==> src/rtl/axi_lib_pkg.sv <==
// Shared AXI4 burst/response constants, slave-write FSM encoding and burst context.
// The WRAP length check exists only when AXI4_SLAVE_WRITE_WRAP_EN is defined.
package axi_lib_pkg;

  localparam logic [1:0] AXI4_BURST_FIXED    = 2'b00;
  localparam logic [1:0] AXI4_BURST_INCR     = 2'b01;
  localparam logic [1:0] AXI4_BURST_WRAP     = 2'b10;
  localparam logic [1:0] AXI4_BURST_RESERVED = 2'b11;

  localparam logic [1:0] AXI4_RESP_OKAY   = 2'b00;
  localparam logic [1:0] AXI4_RESP_SLVERR = 2'b10;

  // Context fields are sized for the widest supported ID/address; users cast down.
  localparam int AXI4_MAX_ID_W   = 16;
  localparam int AXI4_MAX_ADDR_W = 64;

  typedef enum logic [1:0] {
    ST_AXI_SLAVE_WRITE_IDLE,
    ST_AXI_SLAVE_WRITE_DATA,
    ST_AXI_SLAVE_WRITE_RESP
  } st_axi4_slave_write_t;

  typedef struct packed {
    logic [AXI4_MAX_ID_W-1:0]   id;
    logic [AXI4_MAX_ADDR_W-1:0] addr;
    logic [7:0]                 len;
    logic [1:0]                 burst;
    logic                       err;
  } axi4_slave_burst_ctx_t;

`ifdef AXI4_SLAVE_WRITE_WRAP_EN
  function automatic logic axi4_wrap_len_ok(input logic [7:0] len);
    return (len == 8'd1) || (len == 8'd3) || (len == 8'd7) || (len == 8'd15);
  endfunction
`endif

endpackage

==> src/rtl/axi4_burst_addr_gen.sv <==
// Combinational next-beat address for FIXED/INCR bursts, plus WRAP under AXI4_SLAVE_WRITE_WRAP_EN.
// Zero latency, no handshake; INCR rolls over modulo 2^ADDR_WIDTH with no 4 KB check.
module axi4_burst_addr_gen
  import axi_lib_pkg::*;
#(
  parameter int ADDR_WIDTH = 12,
  parameter int DATA_WIDTH = 32
) (
  input  logic [ADDR_WIDTH-1:0] addr,
  input  logic [7:0]            len,
  input  logic [1:0]            burst,
  output logic [ADDR_WIDTH-1:0] next_addr
);

  localparam int                    BYTE_SHIFT = $clog2(DATA_WIDTH / 8);
  localparam logic [ADDR_WIDTH-1:0] STEP       = ADDR_WIDTH'(DATA_WIDTH / 8);

  logic [ADDR_WIDTH-1:0] incr_addr;
  assign incr_addr = addr + STEP;

`ifdef AXI4_SLAVE_WRITE_WRAP_EN
  // Wrap window is (len+1) beats; the high bits stay on the window base.
  logic [ADDR_WIDTH-1:0] wrap_mask;
  assign wrap_mask = ((ADDR_WIDTH'(len) + ADDR_WIDTH'(1)) << BYTE_SHIFT) - ADDR_WIDTH'(1);
`else
  logic len_unused;
  assign len_unused = ^len;
`endif

  always_comb begin
    next_addr = addr;
    case (burst)
      AXI4_BURST_FIXED: next_addr = addr;
      AXI4_BURST_INCR:  next_addr = incr_addr;
`ifdef AXI4_SLAVE_WRITE_WRAP_EN
      AXI4_BURST_WRAP:  next_addr = (addr & ~wrap_mask) | (incr_addr & wrap_mask);
`endif
      default:          next_addr = addr;
    endcase
  end

endmodule

==> src/rtl/axi4_slave_write.sv <==
// AXI4 write slave, one burst at a time, onto a simple mem_* write port; WRAP needs AXI4_SLAVE_WRITE_WRAP_EN.
// Each beat reaches mem_* one cycle after its handshake; B is held until bready, AW waits meanwhile.
module axi4_slave_write
  import axi_lib_pkg::*;
#(
  parameter int ID_WIDTH   = 4,
  parameter int ADDR_WIDTH = 12,
  parameter int DATA_WIDTH = 32
) (
  input  logic                    clk,
  input  logic                    rst,
  input  logic [ID_WIDTH-1:0]     awid,
  input  logic [ADDR_WIDTH-1:0]   awaddr,
  input  logic [7:0]              awlen,
  input  logic [1:0]              awburst,
  input  logic                    awvalid,
  output logic                    awready,
  input  logic [DATA_WIDTH-1:0]   wdata,
  input  logic [DATA_WIDTH/8-1:0] wstrb,
  input  logic                    wlast,
  input  logic                    wvalid,
  output logic                    wready,
  output logic [ID_WIDTH-1:0]     bid,
  output logic [1:0]              bresp,
  output logic                    bvalid,
  input  logic                    bready,
  output logic                    mem_we,
  output logic [ADDR_WIDTH-1:0]   mem_addr,
  output logic [DATA_WIDTH-1:0]   mem_wdata,
  output logic [DATA_WIDTH/8-1:0] mem_be
);

  localparam int LSB = $clog2(DATA_WIDTH / 8);

  st_axi4_slave_write_t  state;
  axi4_slave_burst_ctx_t ctx;
  logic [7:0]            beat_cnt;

  logic [ADDR_WIDTH-1:0] aligned_awaddr;
  logic [ADDR_WIDTH-1:0] cur_addr;
  logic [ADDR_WIDTH-1:0] next_addr;
  logic                  last_beat;
  logic                  burst_bad;
  logic                  ctx_unused;

  assign aligned_awaddr = {awaddr[ADDR_WIDTH-1:LSB], {LSB{1'b0}}};
  assign cur_addr       = ADDR_WIDTH'(ctx.addr);
  assign last_beat      = (beat_cnt == ctx.len);
  assign ctx_unused     = ^{ctx.id, ctx.addr};

  // Unsupported bursts still consume every beat but never touch memory.
`ifdef AXI4_SLAVE_WRITE_WRAP_EN
  assign burst_bad = (awburst == AXI4_BURST_RESERVED) ||
                     ((awburst == AXI4_BURST_WRAP) && !axi4_wrap_len_ok(awlen));
`else
  assign burst_bad = (awburst == AXI4_BURST_RESERVED) || (awburst == AXI4_BURST_WRAP);
`endif

  axi4_burst_addr_gen #(
    .ADDR_WIDTH (ADDR_WIDTH),
    .DATA_WIDTH (DATA_WIDTH)
  ) u_addr_gen (
    .addr      (cur_addr),
    .len       (ctx.len),
    .burst     (ctx.burst),
    .next_addr (next_addr)
  );

  always_ff @(posedge clk or posedge rst) begin
    if (rst) begin
      state     <= ST_AXI_SLAVE_WRITE_IDLE;
      ctx       <= '0;
      beat_cnt  <= '0;
      awready   <= 1'b0;
      wready    <= 1'b0;
      bvalid    <= 1'b0;
      bid       <= '0;
      bresp     <= '0;
      mem_we    <= 1'b0;
      mem_addr  <= '0;
      mem_wdata <= '0;
      mem_be    <= '0;
    end else begin
      mem_we <= 1'b0;
      case (state)
        ST_AXI_SLAVE_WRITE_IDLE: begin
          awready <= 1'b1;
          if (awvalid && awready) begin
            ctx.id    <= AXI4_MAX_ID_W'(awid);
            ctx.addr  <= AXI4_MAX_ADDR_W'(aligned_awaddr);
            ctx.len   <= awlen;
            ctx.burst <= awburst;
            ctx.err   <= burst_bad;
            beat_cnt  <= '0;
            awready   <= 1'b0;
            wready    <= 1'b1;
            state     <= ST_AXI_SLAVE_WRITE_DATA;
          end
        end
        ST_AXI_SLAVE_WRITE_DATA: begin
          if (wvalid && wready) begin
            mem_we    <= !ctx.err;
            mem_addr  <= cur_addr;
            mem_wdata <= wdata;
            mem_be    <= wstrb;
            ctx.addr  <= AXI4_MAX_ADDR_W'(next_addr);
            beat_cnt  <= beat_cnt + 8'd1;
            // Either end marker closes the burst; disagreement between them is a protocol error.
            if (wlast || last_beat) begin
              wready <= 1'b0;
              bvalid <= 1'b1;
              bid    <= ID_WIDTH'(ctx.id);
              bresp  <= (ctx.err || (wlast != last_beat)) ? AXI4_RESP_SLVERR : AXI4_RESP_OKAY;
              state  <= ST_AXI_SLAVE_WRITE_RESP;
            end
          end
        end
        ST_AXI_SLAVE_WRITE_RESP: begin
          if (bready) begin
            bvalid  <= 1'b0;
            awready <= 1'b1;
            state   <= ST_AXI_SLAVE_WRITE_IDLE;
          end
        end
        default: state <= ST_AXI_SLAVE_WRITE_IDLE;
      endcase
    end
  end

endmodule

==> config.mk <==
export PLATFORM = asap7
export DESIGN_NAME = axi4_slave_write
export DESIGN_NICKNAME = d
export VERILOG_FILES = /design/src/rtl/axi_lib_pkg.sv /design/src/rtl/axi4_burst_addr_gen.sv /design/src/rtl/axi4_slave_write.sv
export SDC_FILE = /design/constraint.sdc
export NUM_CORES = 1
export LEC_CHECK = 0
export BUFFER_PORTS_ARGS = -buffer_cell BUFx2_ASAP7_75t_R
export CORE_MARGIN = 0.5
export CORE_UTILIZATION = 58
export CORNER = BC
export DETAILED_ROUTE_END_ITERATION = 16
export GPL_ROUTABILITY_DRIVEN = 0
export PLACE_DENSITY = 0.95
export SLEW_MARGIN = 5
export SYNTH_ARGS = -nofsm -noshare
export SYNTH_HDL_FRONTEND = slang
export SYNTH_SLANG_ARGS = --single-unit
export TNS_END_PERCENT = 20
==> constraint.sdc <==
# times in ps, capacitances in fF
create_clock -name clk -period 330 [get_ports clk]
set_clock_uncertainty 20 [all_clocks]
set_input_delay 49.5 -clock clk [delete_from_list [all_inputs] [get_ports clk]]
set_output_delay 49.5 -clock clk [all_outputs]
set_load 1 [all_outputs]
==> results.md, run 1 <==
- Outcome: finished, final reports clean
- RSZ-0062 raised after global routing: false
- Wirelength, routed: 1.19 mm
- Share of layout cells above drive strength 1: 0.462
- ANT nets after route: 0
- Area after DPL: 75.9 um2
- Die height: 11.3 um
- Routed len/inst: 1.62 um
- Yosys warning count: 1
- Commonest cells after routing, fill and taps aside: BUFx2, DFFASRHQNx1, TIEHIx1
- First-pass GRT wire length: 1.86 mm
- PortBufs: 120
- CTS resizes: 0
- Clock Path Buffers: 2
- Unique masters post-synth: 32
- Clock transition at path regs: 29 ps
- Top Ports: 126
- Maxcap violations: 0
- Area grow syn2layout: 28.3%
- Crit path DAT: 279 ps
- Pwr Density: 24400 nW/um2
- Global routing's busiest layer: M2
- Sequential share of the synthesized area: 0.543
- FP Rows: 38
- Final #Nets: 721
- Setup crit start kind: flip-flop
- Slowest cell on crit path: OR4x1
- Post-synthesis compound-gate area fraction: 0.204
- M3 WL: 608 um
- M3 usage: 0.229
- Core area: 105 um2
- Post-synthesis simple-gate area fraction: 0.142
- Period utilization: 0.800
- Final setup viols: 0
- Inserted Diodes: 0
- Die Area: 129 um2
- Most used flip-flop cell after synthesis: DFFASRHQNx1
- Commonest non-fill, non-tap cell in the layout: BUFx2
- Crit-path max FO: 21
- Main combinational cell family by area after synthesis: compound AO/OA/AOI/OAI gates
- Ys async rst share: 1.00
- Number of global-route vias before repair: 4226
- M2 usage: 0.263
- Clock sinks: 89
- FMAX: 3790 MHz
- M4 Routed Length: 148 um
- Die Wd: 11.3 um
- Synthesized area: 62.1 um2
- Peak supply drop: 8920 uV
- Adder-cell area share of the yosys netlist: 0
- Clock latency at the later pin of the worst-skew pair: 49 ps
- Final Hold Vio Count: 0
- Mean post-synth cell area: 0.148 um2
- Clk root buf: BUFx2
- WP data required: 345 ps
- Worst hold path type: in2reg
- #FFs+latches synth: 89
- Crit end category: flip-flop
- CP delay by family, top: simple AND/OR/NAND/NOR gates
- TritonRoute pass-1 iters: 4
- Starting Density: 0.590
- Total CTS buffers: 9
- Final Cell Area: 79.7 um2
- Mapped Cells: 420
- Crit path kind: reg2reg
- Worst-margin pin slew: 125 ps
- CTS tree: done
- Slew Limit Headroom: 0.609
- Critical Path Max Stage Delay: 59 ps
- Largest net degree at the start of global routing: 54
- Post-detail-place hpwl: 860 um
- Vias: 4636
- Setup TNS: 0 ps
- Hold Slack: 3.77 ps
- P_leak: 38.7 nW
- Flop-to-flop setup slack: 66 ps
- M2 Wirelength: 384 um
- Iteration-0 DRC Markers: 125
- Xor/xnor share of the synthesized area: 0.0258
- Bufs and invs on worst path: 2
- H-tree levels: 3
- Max-slew violation count: 0
- CP Cell Sequence: INVx2 -> OR4x1 -> BUFx6f -> OR3x1 -> XOR2x2 -> AND2x2
- GR Layer Usage M4: 0.0251
- Gr usage total: 0.114
- DRC: 0
- GRT overflow: 0
- Fin crit period: 264 ps
- Vias/cell: 6.32
[metal layers]
metal,vias to the layer above,part of all wire
M7,-,0
M6,0,0
M5,2,0.042
M4,69,0.12
M3,363,0.51
M2,2484,0.32
M1,1718,-
[power by group]
group	internal, mW	total (mW)	leakage (nW)	switching [mW]
Combinational	0.496	0.904	26.9	0.408
Sequential	0.681	0.809	10.6	0.128
Clock	0.107	0.236	1.21	0.129
[what timing repair did]
item | 4_1_cts | 5_1_grt
endpoints found under the hold margin | 14 | 17
setup buffers | 0 | 0
hold buffers | 14 | 16
[area by class of cell]
type                    count  area (um2)
well taps                  76        2.22
inverters                  77        3.40
clock inverters             1      0.0729
tie cells                  92        4.02
repair buffers            156        11.6
multi-input cells         228        23.1
clock buffers              15        1.56
fillers                   493        25.6
flip-flops and latches     89        33.7
[worst reg2reg max path, stage by stage, from the launching register on]
cell         delay, ps
DFFASRHQNx1         58
INVx2               14
OR4x1               59
BUFx6f              34
OR3x1               28
XOR2x2              25
AND2x2              14
[logic make-up after synthesis]
| family | count (synthesis) |
|---|---|
| other | 2 |
| AO/OA/AOI/OAI | 120 |
| flip-flops | 89 |
| XOR/XNOR | 10 |
| AND/OR/NAND/NOR | 98 |
| buffers and inverters | 101 |
[metrics by stage]
step	setup slack, ps	util	instances	total power [mW]
final	66.0	0.757	734	1.95
after floorplan	98.4	-	510	1.51
after global routing	61.7	0.757	734	2.01
after detailed placement	72.4	0.721	688	1.71
after CTS	69.1	0.746	718	1.94
after global placement	74.3	0.721	688	1.69
[synth_stat cells (all sizes together) (3+ instances only)]
master	n	share of area
OAI21	8	0.015
INV	77	0.054
AO32	10	0.019
OR2	39	0.055
BUF	24	0.029
NOR2	3	0.0042
AO21	16	0.023
OR4	4	0.0068
XNOR2	8	0.021
AND2	6	0.0085
AND3	10	0.014
OR3	6	0.0085
OA21	71	0.12
AOI21	6	0.011
AO22	5	0.011
DFFASRHQN	89	0.54
NAND2	26	0.038
[sequential cells by signal (all words and copies together) (netlist names)]
| register | flops |
|---|---|
| awready | 1 |
| beat_cnt | 8 |
| bid | 4 |
| bresp | 1 |
| bvalid | 1 |
| ctx | 24 |
| mem_addr | 10 |
| mem_be | 4 |
| mem_wdata | 32 |
| mem_we | 1 |
| state | 2 |
| wready | 1 |
[final timing paths]
check                      cells past startpoint  startpoint           end
min reg2reg                                    1      bvalid        bvalid
min                                            3  awburst[0]        ctx[1]
max                                            6    state[1]   beat_cnt[4]
max reg2reg                                    6    state[1]   beat_cnt[4]
min in group asynchronous                      3         rst  mem_wdata[9]
max in group asynchronous                      4         rst       awready
(Power assumes the default switching activity.)
==> run 2, diff against run 1 <==
--- a/config.mk
+++ b/config.mk
@@ -5,13 +5,14 @@
 export SDC_FILE = /design/constraint.sdc
 export NUM_CORES = 1
 export LEC_CHECK = 0
+export ABC_AREA = 1
 export BUFFER_PORTS_ARGS = -buffer_cell BUFx2_ASAP7_75t_R
 export CORE_MARGIN = 0.5
-export CORE_UTILIZATION = 58
+export CORE_UTILIZATION = 54
 export CORNER = BC
 export DETAILED_ROUTE_END_ITERATION = 16
 export GPL_ROUTABILITY_DRIVEN = 0
-export PLACE_DENSITY = 0.95
+export PLACE_DENSITY = 0.92
 export SLEW_MARGIN = 5
 export SYNTH_ARGS = -nofsm -noshare
 export SYNTH_HDL_FRONTEND = slang
==> constraint.sdc (replaced) <==
# times in ps, capacitances in fF
create_clock -name clk -period 254 [get_ports clk]
set_clock_uncertainty 20 [all_clocks]
set_input_delay 38.1 -clock clk [delete_from_list [all_inputs] [get_ports clk]]
set_output_delay 38.1 -clock clk [all_outputs]
set_load 1 [all_outputs]
==> results.md, run 2 <==
- WP data required: 266 ps
- Critical Path Max Stage Delay: 59 ps
- Max reg flops: 32
- HP Start: awid[2]
- Peak supply drop: 14700 uV
- Max-slew violation count: 0
- Slowest cell on crit path: DFFASRHQNx1
- Number of global-route vias before repair: 4556
- Top Ports: 126
- Slew Limit Headroom: 0.605
- Die Wd: 11.9 um
- Worst-margin pin slew: 126 ps
- Die Area: 142 um2
- Crit-path max FO: 56
- Area grow syn2layout: 33.9%
- Unique masters post-synth: 29
- Main area contributors after synthesis: DFFASRHQNx1, AO21x1, AND3x1
- Main combinational cell family by area after synthesis: simple AND/OR/NAND/NOR gates
- PortBufs: 120
- Iteration-0 DRC Markers: 90
- CTS tree: done
- Final #Nets: 798
- Crit end category: flip-flop
- Pwr Density: 30700 nW/um2
- Worst hold path type: in2reg
- Clock share of power: 0.131
- Mapped Cells: 445
- RSZ-0062 raised after global routing: false
- Largest net degree at the start of global routing: 57
- Xor/xnor share of the synthesized area: 0.0225
- Maxcap violations: 0
- Crit path kind: reg2reg
- Setup crit start kind: flip-flop
- Dpl ws: 23.4 ps
- DRC: 0
- ANT nets after route: 0
- Clock latency at the later pin of the worst-skew pair: 47 ps
- Synth cell count leaders: DFFASRHQNx1, INVx1, AO21x1
- Worst Slack Setup Final: 13.7 ps
- Clock Path Buffers: 2
- Most used flip-flop cell after synthesis: DFFASRHQNx1
- Period utilization: 0.946
- Inserted Diodes: 0
- Adder-cell area share of the yosys netlist: 0
- Commonest cells after routing, fill and taps aside: BUFx2, DFFASRHQNx1, TIEHIx1
- Wirelength, routed: 1.27 mm
- M3 WL: 679 um
- # Post-CTS Setup Buffers: 0
- CP Cell Sequence: NOR2x2 -> NAND2x2 -> BUFx3 -> AO21x1
- GRT overflow: 0
- Final Hold Vio Count: 0
- Area after DPL: 78.2 um2
- Final setup viols: 0
- Routed len/inst: 1.56 um
- #FFs+latches synth: 89
- Die height: 11.9 um
- Start of the worst register-to-register path: state[0]
- Net Sw Frac: 0.378
- Total CTS buffers: 9
- TritonRoute pass-1 iters: 4
- H-tree levels: 3
- Biggest regs: mem_wdata (32), ctx (24), mem_addr (10)
- Ys async rst share: 1.00
- P_leak: 39.2 nW
- CTS resizes: 0
- M4 Routed Length: 149 um
- Top-count cell post-synth: DFFASRHQNx1
- Final Cell Area: 85.9 um2
- Critical Path Start: state[0]
- Gr usage total: 0.114
- First-pass GRT wire length: 2.07 mm
- Combinational power share: 0.492
- Int Pwr: 1.64 mW
- Sequential share of the synthesized area: 0.526
- Clk root buf: BUFx4
- Vias/cell: 5.99
- Fin crit period: 240 ps
- Yosys warning count: 1
- Clock sinks: 89
- Starting Density: 0.547
- M2 Wirelength: 403 um
- Clock transition at path regs: 19 ps
- Share of layout cells above drive strength 1: 0.357
- Share of power burned in registers: 0.377
- Filler cells: 531
- FP Rows: 40
- Hold_buf cts: 78
- Core area: 117 um2
- Post-detail-place hpwl: 865 um
- Mean post-synth cell area: 0.144 um2
- Cell accounting for the most synthesized area: DFFASRHQNx1
- Vias: 4878
- Post-synthesis compound-gate area fraction: 0.168
- Sw Pwr: 0.994 mW
- Synth top area share: 0.526
- Crit path DAT: 253 ps
- Synthesized area: 64.1 um2
- Reg with most FFs: mem_wdata
- Commonest non-fill, non-tap cell in the layout: BUFx2
- Outcome: finished, final reports clean
- FMAX: 4160 MHz
- Post-synthesis simple-gate area fraction: 0.194
- Setup TNS: 0 ps
## run 2: cell types whose count changed after synthesis, moves of 4 or more
cell / previous run / this run
OR3x1: 6 / 0
NAND3x1: 0 / 7
NAND2x2: 1 / 7
AO32x1: 10 / 0
OR2x2: 39 / 1
AO21x1: 15 / 72
NOR2x1: 3 / 34
OA21x2: 71 / 8
AND3x1: 10 / 47
AOI21x1: 6 / 13
NAND2x1: 25 / 21
## run 2: metal layers
metal  vias to the layer above  global-route usage  part of all wire
M1                        1880                   -                 -
M2                        2553               0.249              0.32
M3                         385               0.258              0.54
M4                          60              0.0217              0.12
M5                           0              0.0287             0.026
M6                           0                   0                 0
M7                           -                   0                 0
## run 2: path summary, 6_finish.rpt
kind / depth (start not counted) / slack (ps) / end
hold reg to reg: 1 / 18 / bid[3]
setup / recovery: 4 / 14 / mem_wdata[21]
min in group asynchronous: 4 / 13 / mem_wdata[0]
setup reg to reg: 4 / 14 / mem_wdata[21]
max in group asynchronous: 5 / 130 / mem_be[1]
hold / removal: 4 / 3 / ctx[77]
## run 2: cell type report
class	instances	area (um2)	share of cell area
sequential	89	33.7	0.393
multi-input combinational	247	24.7	0.287
timing repair buffer	207	15.4	0.180
tie	92	4.02	0.0469
inverter	84	3.78	0.0440
tap	80	2.33	0.0272
clock buffer	14	1.81	0.0211
clock inverter	1	0.0729	0.000849
## run 2: critical path: cells and delay by family, from the launching register on
family	cells	cell delay (ps)
buf+inv	1	52
compound gates	1	27
flops	1	59
simple gates	2	45
## run 2: metrics by stage
| step | hold WS (ps) | total power [mW] | util | std cells |
|---|---|---|---|---|
| 3_5_place_dp | 18.5 | 2.26 | 0.667 | 720 |
| 4_1_cts | 1.80 | 2.63 | 0.732 | 813 |
| 2_1_floorplan | 13.4 | 2.01 | - | 535 |
| 6_report | 3.02 | 2.63 | 0.732 | 814 |
| 3_3_place_gp | 18.5 | 2.24 | 0.667 | 720 |
| 5_1_grt | 0.878 | 2.72 | 0.732 | 814 |
## run 2: cells by family after synthesis
group           after synthesis
simple gates                128
xor+xnor                      9
compound gates              110
flops                        89
other cells                   2
buf+inv                     107
## run 2: power groups by stage
| stage | clock network, mW | registers [mW] | logic, mW |
|---|---|---|---|
| after floorplan | 0 | 0.984 | 1.02 |
| after global placement | 0 | 1.00 | 1.23 |
| after detailed placement | 0 | 1.01 | 1.25 |
| after CTS | 0.348 | 0.994 | 1.29 |
| after global routing | 0.363 | 1.01 | 1.35 |
| final | 0.345 | 0.993 | 1.29 |
==> run 3, diff against run 2 <==
--- a/config.mk
+++ b/config.mk
@@ -7,12 +7,14 @@
 export LEC_CHECK = 0
 export ABC_AREA = 1
 export BUFFER_PORTS_ARGS = -buffer_cell BUFx2_ASAP7_75t_R
+export CELL_PAD_IN_SITES_DETAIL_PLACEMENT = 1
+export CELL_PAD_IN_SITES_GLOBAL_PLACEMENT = 1
 export CORE_MARGIN = 0.5
-export CORE_UTILIZATION = 54
+export CORE_UTILIZATION = 43
 export CORNER = BC
 export DETAILED_ROUTE_END_ITERATION = 16
 export GPL_ROUTABILITY_DRIVEN = 0
-export PLACE_DENSITY = 0.92
+export PLACE_DENSITY = 0.93
 export SLEW_MARGIN = 5
 export SYNTH_ARGS = -nofsm -noshare
 export SYNTH_HDL_FRONTEND = slang
==> results.md, run 3 (same netlist as run 2, synthesis figures left out) <==
- Crit path DAT: 256 ps
- Sw Pwr: 1.05 mW
- Starting Density: 0.434
- Inserted Diodes: 0
- Pwr Density: 30800 nW/um2
- TritonRoute pass-1 iters: 6
- GRT overflow: 0
- Gr usage total: 0.113
- Outcome: finished, final reports clean
- H-tree levels: 3
- Final core utilization: 0.587
- Clock transition at path regs: 20 ps
- Fin cells: 832
- Clock share of power: 0.128
- Crit path kind: reg2reg
- First-pass GRT wire length: 2.51 mm
- Final Cell Area: 86.6 um2
- Final setup viols: 0
- Die height: 13.2 um
- ANT nets after route: 0
- Period utilization: 0.945
- Vias/cell: 6.16
- Number of global-route vias before repair: 5098
- Bufs and invs on worst path: 3
- Commonest cells after routing, fill and taps aside: BUFx2, DFFASRHQNx1, TIEHIx1
- # Post-CTS Setup Buffers: 0
- FP Rows: 45
- DRC: 0
- Routed len/inst: 1.92 um
- Commonest non-fill, non-tap cell in the layout: BUFx2
- Cells after DPL: 731
- Fin crit period: 240 ps
- CTS tree: done
- Vias: 5121
- Die Wd: 13.2 um
- PortBufs: 120
- Crit-path max FO: 60
- Final #Nets: 805
- P_leak: 39.4 nW
- Crit end category: flip-flop
- Peak supply drop: 6390 uV
- Largest net degree at the start of global routing: 61
- Clock Path Buffers: 2
- Setup TNS: 0 ps
- CP Cell Sequence: NOR2x2 -> NAND2x2 -> BUFx6f -> INVx3 -> NAND2x2 -> INVx3 -> OAI21x1
- RSZ-0062 raised after global routing: false
- Total CTS buffers: 9
- Area grow syn2layout: 35.0%
- Slowest cell on crit path: DFFASRHQNx1
- Reg with most FFs: mem_wdata
- Worst hold path type: in2reg
- Int Pwr: 1.62 mW
- Clk root buf: BUFx4
- Worst-margin pin slew: 108 ps
- Area after DPL: 78.5 um2
- Setup crit start kind: flip-flop
- Biggest regs: mem_wdata (32), ctx (24), mem_addr (10)
- Slew Limit Headroom: 0.663
- Die Area: 175 um2
- Flop-to-flop setup slack: 14 ps
- Max reg flops: 32
- Filler cells: 1147
- FMAX: 4170 MHz
- Clock latency at the later pin of the worst-skew pair: 49 ps
- Post-detail-place hpwl: 1.01 mm
- Share of layout cells above drive strength 1: 0.364
- Net Sw Frac: 0.393
- Max-slew violation count: 0
- Core area: 148 um2
- Final Hold Vio Count: 0
- WP data required: 270 ps
- Iteration-0 DRC Markers: 153
- Combinational power share: 0.497
- Critical Path Max Stage Delay: 61 ps
- Top Ports: 126
- Clock sinks: 89
- Share of power burned in registers: 0.375
- Maxcap violations: 0
- Hold Slack: 2.81 ps
- Wirelength, routed: 1.60 mm
- CP delay by family, top: buffers and inverters
## run 3: cell types whose count changed in the layout (fill, tap and decap cells not counted), sizes merged
| cell | change |
|---|---|
| BUF | +6 |
| INV | +2 |
## run 3: final timing paths
path                            cells past startpoint      start             to
worst min-delay path                                4  wdata[13]  mem_wdata[13]
worst min register to register                      1     bid[3]         bid[3]
worst max register to register                      7   state[0]         bid[1]
min in group asynchronous                           4        rst    beat_cnt[3]
max in group asynchronous                           5        rst  mem_wdata[25]
worst max-delay path                                7   state[0]         bid[1]
## run 3: area by class of cell
cell class / instances / area (um2) / share of cell area
flip-flops and latches: 89 / 33.7 / 0.390
multi-input cells: 247 / 24.7 / 0.285
repair buffers: 214 / 15.9 / 0.184
tie cells: 92 / 4.02 / 0.0465
inverters: 84 / 3.79 / 0.0438
well taps: 90 / 2.62 / 0.0303
clock buffers: 13 / 1.57 / 0.0182
clock inverters: 3 / 0.262 / 0.00303
## run 3: timing repair
action / in CTS / in global routing
endpoints found under the setup margin: 0 / 4
hold endpoints to repair: 84 / 6
gates resized for setup: 0 / 1
hold buffers: 79 / 6
## run 3: power by group through the flow
| stage | registers, mW | clock network (mW) | logic [mW] |
|---|---|---|---|
| final | 0.999 | 0.341 | 1.33 |
| after detailed placement | 1.01 | 0 | 1.27 |
| after CTS | 0.997 | 0.343 | 1.31 |
| after global placement | 1.01 | 0 | 1.24 |
| after floorplan | 0.984 | 0 | 1.02 |
| after global routing | 1.01 | 0.360 | 1.38 |
## run 3: metrics by stage
stage | power [mW] | worst slack [ps]
after floorplan | 2.01 | 33.8
after detailed placement | 2.28 | 9.62
after global routing | 2.75 | 4.91
after CTS | 2.65 | 7.62
after global placement | 2.24 | 16.1
final | 2.67 | 13.9
## run 3: per-layer routing
metal  up-vias  GRT usage  wire (um)
M7           -          0          0
M6           0          0          0
M5           0     0.0343         52
M4          79     0.0261        123
M3         343      0.254        887
M2        2804      0.231        534
M1        1895          -          -
## run 3: worst register-to-register path, stage delays in order, from the launching register on
cell and delay (ps):
DFFASRHQNx1 61, NOR2x2 23, NAND2x2 18, BUFx6f 32
INVx3 27, NAND2x2 25, INVx3 12, OAI21x1 11
